`src/rtl/bindct_pkg.sv`:
```
// Shared constants for the pipelined 8-point forward binDCT.
// Contents: stage count, default widths, and the map from the S4 result
// vector to natural DCT coefficient order.
package bindct_pkg;

  localparam int unsigned NumStages   = 4;
  localparam int unsigned NumLanes    = 8;
  localparam int unsigned DefInWidth  = 8;
  localparam int unsigned DefIntBits  = 4;
  localparam int unsigned DefFracBits = 6;
  localparam int unsigned DefOutWidth = 20;

  // The S4 result vector is ordered {d0, d1, d2, d3, d4, d5, d6, c7}.
  // out_src(k) is the index of the entry that becomes coefficient Y[k].
  function automatic int unsigned out_src(input int unsigned k);
    case (k)
      0:       return 0;  // Y0 = d0
      1:       return 7;  // Y1 = c7
      2:       return 3;  // Y2 = d3
      3:       return 6;  // Y3 = d6
      4:       return 1;  // Y4 = d1
      5:       return 5;  // Y5 = d5
      6:       return 2;  // Y6 = d2
      default: return 4;  // Y7 = d4
    endcase
  endfunction

endpackage

```
`src/rtl/bindct_round_sat.sv`:
```
// One output lane of the binDCT formatter: optional round-half-up, arithmetic
// right shift, then clip to a signed OUT_WIDTH range.
// Ports:
//   y_i   - signed internal coefficient (IN_W bits)
//   y_o   - formatted, clipped coefficient (OUT_WIDTH bits, two's complement)
//   sat_o - high when y_o was clipped
module bindct_round_sat #(
  parameter int unsigned IN_W      = 18,
  parameter int unsigned OUT_WIDTH = 20,
  parameter int unsigned OUT_SHIFT = 0,
  parameter int unsigned ROUND     = 1
) (
  input  logic signed [IN_W-1:0]      y_i,
  output logic        [OUT_WIDTH-1:0] y_o,
  output logic                        sat_o
);

  // One extra bit so the rounding bias can never overflow.
  localparam int unsigned ExtW = IN_W + 1;

  logic signed [ExtW-1:0] ext;
  logic signed [ExtW-1:0] bias;
  logic signed [ExtW-1:0] shr;

  assign ext = ExtW'(y_i);

  if (ROUND != 0 && OUT_SHIFT > 0) begin : g_rnd
    assign bias = ExtW'(1) <<< (OUT_SHIFT - 1);
  end else begin : g_trunc
    assign bias = '0;
  end

  assign shr = (ext + bias) >>> OUT_SHIFT;

  if (OUT_WIDTH > ExtW) begin : g_wide
    // Output range covers every representable value: sign-extend only.
    assign y_o   = {{(OUT_WIDTH - ExtW){shr[ExtW-1]}}, shr};
    assign sat_o = 1'b0;
  end else begin : g_clip
    // In range iff all bits from the output sign bit upward agree.
    logic [ExtW-OUT_WIDTH:0] hi_bits;
    logic                    ovf;
    assign hi_bits = shr[ExtW-1:OUT_WIDTH-1];
    assign ovf     = !((&hi_bits) || !(|hi_bits));
    assign sat_o   = ovf;
    assign y_o     = !ovf ? shr[OUT_WIDTH-1:0] :
                     shr[ExtW-1] ? {1'b1, {(OUT_WIDTH - 1){1'b0}}} :
                                   {1'b0, {(OUT_WIDTH - 1){1'b1}}};
  end

endmodule

```
`src/rtl/bindct8_pipe.sv`:
```
// Fully pipelined 8-point forward binDCT (lifting datapath) with an elastic
// valid/ready pipeline of four register stages and a round/shift/clip output.
// Ports:
//   clk, rst             - clock, synchronous active-high reset
//   in_valid / in_ready  - input handshake, x_in lanes [0..7]
//   out_valid / out_ready- output handshake, y_out lanes in natural DCT order
//   sat_out              - some lane of the current y_out was clipped
module bindct8_pipe
  import bindct_pkg::*;
#(
  parameter int unsigned IN_WIDTH    = DefInWidth,
  parameter int unsigned INT_BITS    = DefIntBits,
  parameter int unsigned FRAC_BITS   = DefFracBits,
  parameter int unsigned INTER_WIDTH = IN_WIDTH + INT_BITS + FRAC_BITS,
  parameter int unsigned OUT_WIDTH   = DefOutWidth,
  parameter int unsigned OUT_SHIFT   = 0,
  parameter int unsigned ROUND       = 1,
  parameter int unsigned LEVEL_SHIFT = 0
) (
  input  logic                               clk,
  input  logic                               rst,
  input  logic                               in_valid,
  output logic                               in_ready,
  input  logic [NumLanes-1:0][IN_WIDTH-1:0]  x_in,
  output logic                               out_valid,
  input  logic                               out_ready,
  output logic [NumLanes-1:0][OUT_WIDTH-1:0] y_out,
  output logic                               sat_out
);

  typedef logic signed [INTER_WIDTH-1:0] word_t;

  // ---------------- handshake: v_q[0] is S1, v_q[3] is the output register
  logic [NumStages-1:0] v_q;
  logic rdy1, rdy2, rdy3, rdy4;
  logic ld1, ld2, ld3, ld4;

  assign rdy4 = !v_q[3] | out_ready;
  assign rdy3 = !v_q[2] | rdy4;
  assign rdy2 = !v_q[1] | rdy3;
  assign rdy1 = !v_q[0] | rdy2;

  assign ld1 = in_valid & rdy1;
  assign ld2 = v_q[0] & rdy2;
  assign ld3 = v_q[1] & rdy3;
  assign ld4 = v_q[2] & rdy4;

  assign in_ready  = rdy1;
  assign out_valid = v_q[3];

  // A stage that can accept takes its upstream valid; one that cannot is full and stays so.
  always_ff @(posedge clk) begin
    if (rst) begin
      v_q <= '0;
    end else begin
      if (rdy1) v_q[0] <= in_valid;
      if (rdy2) v_q[1] <= v_q[0];
      if (rdy3) v_q[2] <= v_q[1];
      if (rdy4) v_q[3] <= v_q[2];
    end
  end

  // ---------------- datapath
  word_t s   [NumLanes];
  word_t a_d [NumLanes];
  word_t s1_q[NumLanes];
  word_t s2_d[NumLanes];
  word_t s2_q[NumLanes];
  word_t s3_d[NumLanes];
  word_t s3_q[NumLanes];
  word_t e   [NumLanes];
  word_t b0, b1;

  logic [NumLanes-1:0][OUT_WIDTH-1:0] y_d;
  logic [NumLanes-1:0]                sat_lane;

  // Entry and S1 butterflies. Level shift by 2^(IN_WIDTH-1) equals flipping the MSB.
  always_comb begin
    for (int i = 0; i < 8; i++) begin
      logic [IN_WIDTH-1:0] xs;
      xs = x_in[i];
      if (LEVEL_SHIFT != 0) xs[IN_WIDTH-1] = ~xs[IN_WIDTH-1];
      s[i] = word_t'($signed(xs));
    end
    for (int i = 0; i < 4; i++) begin
      a_d[i]   = (s[i] + s[7-i]) <<< FRAC_BITS;
      a_d[i+4] = (s[3-i] - s[4+i]) <<< FRAC_BITS;
    end
  end

  // S2: lifting on a5/a6. Stored as {a0, a1, a2, a3, a4, a7, b0, b1}.
  always_comb begin
    b0 = (s1_q[5] >>> 2) + (s1_q[5] >>> 3) + s1_q[6];
    b1 = (b0 >>> 1) + (b0 >>> 3) - s1_q[5];
    s2_d = '{s1_q[0], s1_q[1], s1_q[2], s1_q[3], s1_q[4], s1_q[7], b0, b1};
  end

  // S3 butterflies.
  always_comb begin
    s3_d[0] = s2_q[0] + s2_q[3];
    s3_d[1] = s2_q[1] + s2_q[2];
    s3_d[2] = s2_q[1] - s2_q[2];
    s3_d[3] = s2_q[0] - s2_q[3];
    s3_d[4] = s2_q[4] + s2_q[7];
    s3_d[5] = s2_q[4] - s2_q[7];
    s3_d[6] = s2_q[5] - s2_q[6];
    s3_d[7] = s2_q[5] + s2_q[6];
  end

  // S4 lifting; e = {d0, d1, d2, d3, d4, d5, d6, c7}.
  always_comb begin
    e[0] = s3_q[0] + s3_q[1];
    e[1] = (e[0] >>> 1) - s3_q[1];
    e[2] = s3_q[2] - ((s3_q[3] >>> 2) + (s3_q[3] >>> 3));
    e[3] = s3_q[3] + (e[2] >>> 2) + (e[2] >>> 3);
    e[4] = s3_q[4] - (s3_q[7] >>> 3);
    e[5] = s3_q[5] + (s3_q[6] >>> 1) + (s3_q[6] >>> 2) + (s3_q[6] >>> 3);
    e[6] = s3_q[6] - (e[5] >>> 1);
    e[7] = s3_q[7];
  end

  for (genvar k = 0; k < NumLanes; k++) begin : g_lane
    localparam int unsigned Src = out_src(k);
    bindct_round_sat #(
      .IN_W      (INTER_WIDTH),
      .OUT_WIDTH (OUT_WIDTH),
      .OUT_SHIFT (OUT_SHIFT),
      .ROUND     (ROUND)
    ) u_round_sat (
      .y_i   (e[Src]),
      .y_o   (y_d[k]),
      .sat_o (sat_lane[k])
    );
  end

  always_ff @(posedge clk) begin
    if (rst) begin
      s1_q    <= '{default: '0};
      s2_q    <= '{default: '0};
      s3_q    <= '{default: '0};
      y_out   <= '0;
      sat_out <= 1'b0;
    end else begin
      if (ld1) s1_q <= a_d;
      if (ld2) s2_q <= s2_d;
      if (ld3) s3_q <= s3_d;
      if (ld4) begin
        y_out   <= y_d;
        sat_out <= |sat_lane;
      end
    end
  end

endmodule

```
`config.mk`:
```
export PLATFORM = asap7
export DESIGN_NAME = bindct8_pipe
export DESIGN_NICKNAME = d
export VERILOG_FILES = /design/src/rtl/bindct_pkg.sv /design/src/rtl/bindct_round_sat.sv /design/src/rtl/bindct8_pipe.sv
export SDC_FILE = /design/constraint.sdc
export NUM_CORES = 1
export LEC_CHECK = 0
export ABC_AREA = 1
export BUFFER_PORTS_ARGS = -buffer_cell BUFx2_ASAP7_75t_R
export CAP_MARGIN = 5
export CORE_MARGIN = 0.5
export CORE_UTILIZATION = 55
export CORNER = BC
export CTS_CLUSTER_DIAMETER = 25
export DETAILED_ROUTE_END_ITERATION = 7
export GPL_ROUTABILITY_DRIVEN = 0
export HOLD_SLACK_MARGIN = 15.0
export PLACE_DENSITY = 0.89
export SLEW_MARGIN = 20
export SYNTH_ARGS = -nofsm -noshare
export SYNTH_HDL_FRONTEND = slang
export SYNTH_SLANG_ARGS = --single-unit
```
`constraint.sdc`:
```
# times in ps, capacitances in fF
create_clock -name clk -period 560 [get_ports clk]
set_input_delay 140 -clock clk [delete_from_list [all_inputs] [get_ports clk]]
set_output_delay 140 -clock clk [all_outputs]
set_load 0.5 [all_outputs]
```
==> results of run 1 <==
[repair_timing]
item	4_1_cts	5_1_grt
setup endpoints to repair	2	1
pin swaps	0	1
gates resized for setup	0	1
gates cloned	0	0
setup buffers	2	2
[area by class of cell]
class / count / area [µm²] / share of cell area [%]
Timing Repair Buffer: 235 / 18.4 / 4.98
Clock inverter: 12 / 1.94 / 0.526
Tap cell: 184 / 5.37 / 1.46
Clock buffer: 24 / 7.16 / 1.94
Sequential cell: 368 / 107 / 29.1
Tie cell: 23 / 1.01 / 0.273
Multi-Input combinational cell: 1701 / 203 / 55.1
Inverter: 555 / 24.5 / 6.65
[flip-flops by register name, summed over array words and instances (netlist names)]
register	cells
e	13
y_out	119
s1_q	68
s3_q	86
v_q	4
s2_q	78
[placed cells by master, fill, tap and decap left out, types with 23 or more instances in the layout]
cell type and count:
BUFx2 207, NAND2x1 133, AO21x1 231, OAI21x1 48
AOI21x1 239, INVx1 543, OA211x2 38, AND2x2 67
XOR2x2 122, OA21x2 356, DFFHQNx1 367, FAx1 191
NOR2x1 125, TIELOx1 23, XNOR2x2 50
[synth_stat cells (3+ instances only)]
| master | instances |
|---|---|
| AOI211x1 | 4 |
| MAJx2 | 17 |
| OR4x1 | 4 |
| AND2x2 | 67 |
| NAND2x2 | 5 |
| AO22x1 | 12 |
| NAND3x1 | 11 |
| OA21x2 | 356 |
| FAx1 | 191 |
| DFFHQNx1 | 368 |
| AO221x1 | 7 |
| NOR3x1 | 4 |
| INVx2 | 5 |
| AO21x1 | 231 |
| OR2x2 | 8 |
| NAND2x1 | 133 |
| XOR2x2 | 122 |
| INVx1 | 548 |
| OA22x2 | 3 |
| OA211x2 | 38 |
| XNOR2x2 | 50 |
| AND3x1 | 10 |
| AOI21x1 | 239 |
| NOR2x2 | 5 |
| BUFx2 | 162 |
| OAI21x1 | 48 |
| NOR2x1 | 127 |
[power groups by stage]
stage / registers, mW / logic (mW) / clock network (mW)
after floorplan: 1.17 / 1.71 / 0
after global placement: 1.18 / 1.86 / 0
after detailed placement: 1.18 / 1.88 / 0
after CTS: 1.15 / 1.89 / 0.774
after global routing: 1.15 / 1.98 / 0.801
final: 1.15 / 1.90 / 0.772
[worst min path at each step]
| stage | cells past startpoint | slack [ps] | endpoint | from |
|---|---|---|---|---|
| 2_1_floorplan | 1 | 34 | s1_q[67] | s1_q[67] |
| 3_3_place_gp | 1 | 35 | s1_q[7] | s1_q[7] |
| 3_5_place_dp | 1 | 36 | s1_q[12] | s1_q[12] |
| 4_1_cts | 1 | 36 | s1_q[12] | s1_q[12] |
| 5_1_grt | 1 | 37 | s2_q[133] | s2_q[133] |
| 6_report | 1 | 36 | s1_q[12] | s1_q[12] |
[layer usage]
| metal | vias to the layer above | GRT usage, % | share of wire [%] |
|---|---|---|---|
| M1 | 8567 | - | - |
| M2 | 12600 | 29.7 | 37 |
| M3 | 1495 | 22.5 | 48 |
| M4 | 148 | 1.59 | 13 |
| M5 | 4 | 1.53 | 1.9 |
| M6 | 0 | 0 | 0.063 |
| M7 | - | 0 | 0 |
[cell families after synthesis]
logic type,share of synthesized area (%)
AO/OA/AOI/OAI,28.6
XOR/XNOR,8.06
adder cells (fa/ha/maj),11.9
flip-flops,30.9
buffers and inverters,10.5
other,0.0126
AND/OR/NAND/NOR,9.97
[metrics by stage]
step | TNS (ps) | instance area, µm²
after floorplan | 0 | 348
after global placement | -3.56 | 359
after detailed placement | -11.2 | 359
after CTS | 0 | 368
after global routing | -1.40 | 369
final | 0 | 369
==> impl_metrics.env, run 1 <==
export IMPL_outcome="completed"
export IMPL_grt_pass1_vias=20700
export IMPL_first_pass_iters=5
export IMPL_num_rows=92
export IMPL_reg2reg_setup_slack_ps=15
export IMPL_path_max_fanout=3
export IMPL_period_minus_slack_ps=545
export IMPL_clk_pin_slew_ps=15
export IMPL_clock_fmax_mhz=1840
export IMPL_route_detailed_drc=0
export IMPL_initial_core_util_pct=55.7
export IMPL_htreeDepth=1
export IMPL_dp_hpwl_mm=5.04
export IMPL_holdBufCountCts=0
export IMPL_worstPathRequired_ps=621
export IMPL_drt_initial_drc_count=583
export IMPL_startpoint="s1_q[45]"
export IMPL_crit_buf_inv=4
export IMPL_crit_slowest_cell="FAx1"
export IMPL_fin_total_pwr_mw=3.82
export IMPL_r2r_end="s2_q[14]"
export IMPL_nNetsFinal=3163
export IMPL_cp_depth=21
export IMPL_drt_total_wl_mm=6.40
export IMPL_hp_class="reg -> reg"
export IMPL_core_area_um2=622
export IMPL_clkSinkCount=368
export IMPL_preCtsSetupSlack_ps=-11.2
export IMPL_reg2reg_depth=21
export IMPL_crit_type="reg -> reg"
export IMPL_crit_path_end="s2_q[14]"
export IMPL_power_leakage_nw=244
export IMPL_ant_nets=0
export IMPL_cts_buffers=20
export IMPL_vias=22800
export IMPL_yosys_area_top_type="DFFHQNx1"
export IMPL_synth_distinct_cells=38
export IMPL_crit_family="adder cells"
export IMPL_clkPwrFrac_pct=20.2
export IMPL_tightest_slew_ps=224
export IMPL_synth_ff_type="DFFHQNx1"
export IMPL_p_comb_share_pct=49.7
export IMPL_die_h_um=26.1
export IMPL_start_kind="flip-flop"
export IMPL_wire_per_inst_um=2.06
export IMPL_skew_ps=10.9
export IMPL_p_per_area_nw_per_um2=10400
export IMPL_dieWidth_um=26.1
export IMPL_cts_root_buf="BUFx8"
export IMPL_slowest_delay_ps=92
export IMPL_crit_chain="INVx1, FAx1, AOI22x1, OA21x2, INVx1, OAI21x1, INVx1, FAx1, XNOR2x2, INVx1, FAx1, NAND2x1, OA21x2, AO21x1, NAND2x1, AO22x1, NOR2x1, OA21x2, AOI21x1, XOR2x2, OA21x2"
export IMPL_drive_gt1_share_pct=32.8
export IMPL_seqPwrFrac_pct=30.1
export IMPL_ys_warn_count=1
export IMPL_ir_drop_uv=5150
export IMPL_grt_first_pass_wirelength_mm=10.3
export IMPL_vias_per_cell=7.34
export IMPL_yosysSeqAreaShare_pct=30.9
export IMPL_diodes=0
export IMPL_final_core_util_pct=59.2
export IMPL_cap_violations=0
export IMPL_synth_area_leaders="DFFHQNx1 31%, FAx1 11%, OA21x2 10%"
export IMPL_fin_hold_ws_ps=35.8
export IMPL_swShare_pct=36.7
export IMPL_clk_latency_ps=74
export IMPL_arrival_ps=606
export IMPL_overflow=0
export IMPL_synth_area_um2=347
export IMPL_yosys_register_bits=368
export IMPL_dieArea_um2=682
export IMPL_port_buffers=207
export IMPL_post_route_period_util_pct=97.3
export IMPL_relSlewSlack_pct=29.9
export IMPL_dp_cells=3061
export IMPL_p_int_mw=2.41
export IMPL_area_growth_pct=6.32
export IMPL_cts_buffer_depth=3
export IMPL_setup_ws_ps=15.1
export IMPL_syn_inst=2789
export IMPL_r2r_start="s1_q[45]"
export IMPL_synthArstFlopShare_pct=0
export IMPL_end_kind="flip-flop"
export IMPL_report_final_hold_viol_count=0
export IMPL_syn_area_per_cell_um2=0.124
export IMPL_synth_top_cell_area_share_pct=30.9
export IMPL_dr_wl_m4_um=832
export IMPL_fillers=2901
export IMPL_wl_m3_mm=3.08
export IMPL_gr_usage_all_layers_pct=11.3
export IMPL_cts_tree="built"
export IMPL_grt_max_degree=133
export IMPL_wl_m2_mm=2.36
export IMPL_ios=231
export IMPL_layout_cells_non_filler=3102
export IMPL_finalMaxSlewViolations=0
export IMPL_finalSetupViolCount=0
export IMPL_switching_power_mw=1.40
Power figures use the tool's default switching activity.
==> inputs of run 2 (changes only) <==
--- a/config.mk
+++ b/config.mk
@@ -16,6 +16,7 @@
 export GPL_ROUTABILITY_DRIVEN = 0
 export HOLD_SLACK_MARGIN = 15.0
 export PLACE_DENSITY = 0.89
+export REMOVE_ABC_BUFFERS = 1
 export SLEW_MARGIN = 20
 export SYNTH_ARGS = -nofsm -noshare
 export SYNTH_HDL_FRONTEND = slang
==> run 2 against run 1 <==
Sequential share of layout area increased by 0.078 points. Maximum frequency rose by 0.76%. Combinational power about the same. Design area is 0.28% lower. Sequential power hardly changed. Via count shrank 1.7%. Routed wire length is 3.3% lower. Global-route usage shrank 0.31 points. Clock power down 2%. Non-clock buffer count is 2 lower. First-iteration DRC count shrank 15%. Worst hold slack got worse by 0.19 ps. Largest cell class unchanged. Highest routed layer unchanged.
==> impl_metrics.env, run 2 (synthesis results as in run 1) <==
export IMPL_setup_ws_ps=19.2
export IMPL_grt_pass1_vias=21100
export IMPL_dieArea_um2=682
export IMPL_crit_slowest_cell="FAx1"
export IMPL_seq_area_um2=107
export IMPL_worstPathRequired_ps=619
export IMPL_seqPwrFrac_pct=30.4
export IMPL_clkPwrFrac_pct=20.1
export IMPL_p_int_mw=2.43
export IMPL_core_area_um2=622
export IMPL_final_common_cell="INVx1"
export IMPL_drive_gt1_share_pct=32.7
export IMPL_crit_type="reg -> reg"
export IMPL_swShare_pct=35.7
export IMPL_die_h_um=26.1
export IMPL_crit_family="compound AO/OA/AOI/OAI gates"
export IMPL_wire_per_inst_um=2.00
export IMPL_ios=231
export IMPL_layout_cells_non_filler=3099
export IMPL_vias=22400
export IMPL_dp_hpwl_mm=4.82
export IMPL_hp_class="reg -> reg"
export IMPL_clk_latency_ps=71
export IMPL_fin_total_pwr_mw=3.78
export IMPL_area_growth_pct=6.03
export IMPL_outcome="completed"
export IMPL_diodes=0
export IMPL_tightest_slew_ps=237
export IMPL_finalMaxSlewViolations=0
export IMPL_cts_buffers=20
export IMPL_power_leakage_nw=243
export IMPL_p_per_area_nw_per_um2=10300
export IMPL_ir_drop_uv=5020
export IMPL_arrival_ps=600
export IMPL_ant_nets=0
export IMPL_fin_hold_ws_ps=35.6
export IMPL_switching_power_mw=1.35
export IMPL_first_pass_iters=4
export IMPL_cp_common_cell="NOR2x1"
export IMPL_report_final_hold_viol_count=0
export IMPL_preCtsSetupSlack_ps=-11.8
export IMPL_gr_usage_all_layers_pct=11.0
export IMPL_relSlewSlack_pct=25.9
export IMPL_layout_common_cells="543 x INVx1, 368 x DFFHQNx1, 356 x OA21x2"
export IMPL_initial_core_util_pct=55.7
export IMPL_post_route_period_util_pct=96.6
export IMPL_cts_tree="built"
export IMPL_p_comb_share_pct=49.5
export IMPL_largest_register="y_out"
export IMPL_reg_top3="y_out (119), s3_q (86), s2_q (78)"
export IMPL_crit_buf_inv=4
export IMPL_drt_total_wl_mm=6.19
export IMPL_holdBufCountCts=0
export IMPL_cts_root_buf="BUFx8"
export IMPL_num_rows=92
export IMPL_slowest_delay_ps=53
export IMPL_port_buffers=207
export IMPL_largest_register_ffs=119
export IMPL_start_kind="flip-flop"
export IMPL_route_detailed_drc=0
export IMPL_fillers=2931
export IMPL_path_max_fanout=4
export IMPL_multiInputGateArea_um2=203
export IMPL_end_kind="flip-flop"
export IMPL_clkSinkCount=368
export IMPL_finalSetupViolCount=0
export IMPL_clock_fmax_mhz=1850
export IMPL_overflow=0
export IMPL_dieWidth_um=26.1
export IMPL_vias_per_cell=7.22
export IMPL_grt_first_pass_wirelength_mm=10.1
export IMPL_cts_buffer_depth=3
export IMPL_drt_initial_drc_count=495
export IMPL_skew_ps=8.15
export IMPL_htreeDepth=1
export IMPL_rsz0062_at_grt="false"
export IMPL_grt_max_degree=85
export IMPL_cap_violations=0
export IMPL_clk_pin_slew_ps=20
export IMPL_period_minus_slack_ps=541
export IMPL_nNetsFinal=3161
export IMPL_dp_cells=3062
[run 2: changes by cell type in the layout (fill, tap and decap cells not counted), sizes merged]
cell     delta
INV         -7
CKINVDC     -2
BUF         +6
[run 2: final cells by class]
class	count	share of cell area [%]
multi-input cells	1701	55.2
flip-flops and latches	368	29.2
inverters	555	6.67
repair buffers	233	4.84
clock buffers	32	2.21
well taps	184	1.46
tie cells	23	0.274
clock inverters	3	0.127
[run 2: power groups by stage]
stage,Sequential (mW),Clock [mW],Combinational (mW)
6_report,1.15,0.759,1.87
5_1_grt,1.15,0.789,1.95
4_1_cts,1.15,0.762,1.87
3_5_place_dp,1.18,0,1.86
3_3_place_gp,1.18,0,1.85
2_1_floorplan,1.17,0,1.71
[run 2: path summary, 6_finish.rpt]
| check | slack (ps) | endpoint | start | cells past startpoint |
|---|---|---|---|---|
| setup reg to reg | 19 | y_out[56] | s3_q[82] | 26 |
| hold / removal | 36 | s1_q[124] | s1_q[124] | 1 |
| setup / recovery | 19 | y_out[56] | s3_q[82] | 26 |
| hold reg to reg | 36 | s1_q[124] | s1_q[124] | 1 |
[run 2: layer usage]
metal  part of all wire (%)  vias to the layer above  track usage (%)  wire (µm)
M7                        0                        -                0          0
M5                      3.0                        2             2.11        188
M1                        -                     8553                -          -
M6                    0.081                        0                0          5
M4                       10                      167             2.23        625
M3                       49                     1182             22.1       3010
M2                       38                    12500             27.4       2370
[run 2: stage by stage]
stage               setup TNS, ps  cell area, µm²  utilization [%]
floorplan                  -58913             336                -
global placement            -3.04             359             57.7
detailed placement          -12.5             359             57.7
CTS                             0             368             59.1
global route                    0             368             59.1
finish                          0             368             59.1
[run 2: worst reg2reg max path, stage by stage (launching register included)]
cell      delay, ps
DFFHQNx1         52
FAx1             53
NOR2x1           12
INVx1            13
AND2x2           22
INVx1            10
OAI21x1           8
AO221x1          21
AO21x1           21
AOI21x1          16
OA21x2           22
XOR2x2           28
INVx1            12
FAx1             38
INVx1            13
NOR2x1           16
NOR2x1           22
AND3x1           24
NOR2x1            8
OA21x2           15
OAI21x1           8
AOI21x1          12
NOR2x1            9
OA22x2           19
FAx1             28
AO21x1           21
AOI21x1          10
[run 2: timing repair]
action                     4_1_cts  5_1_grt
setup endpoints to repair        1        1
resized for setup                0        0
pin swaps                        0        1
setup buffers                    1        1
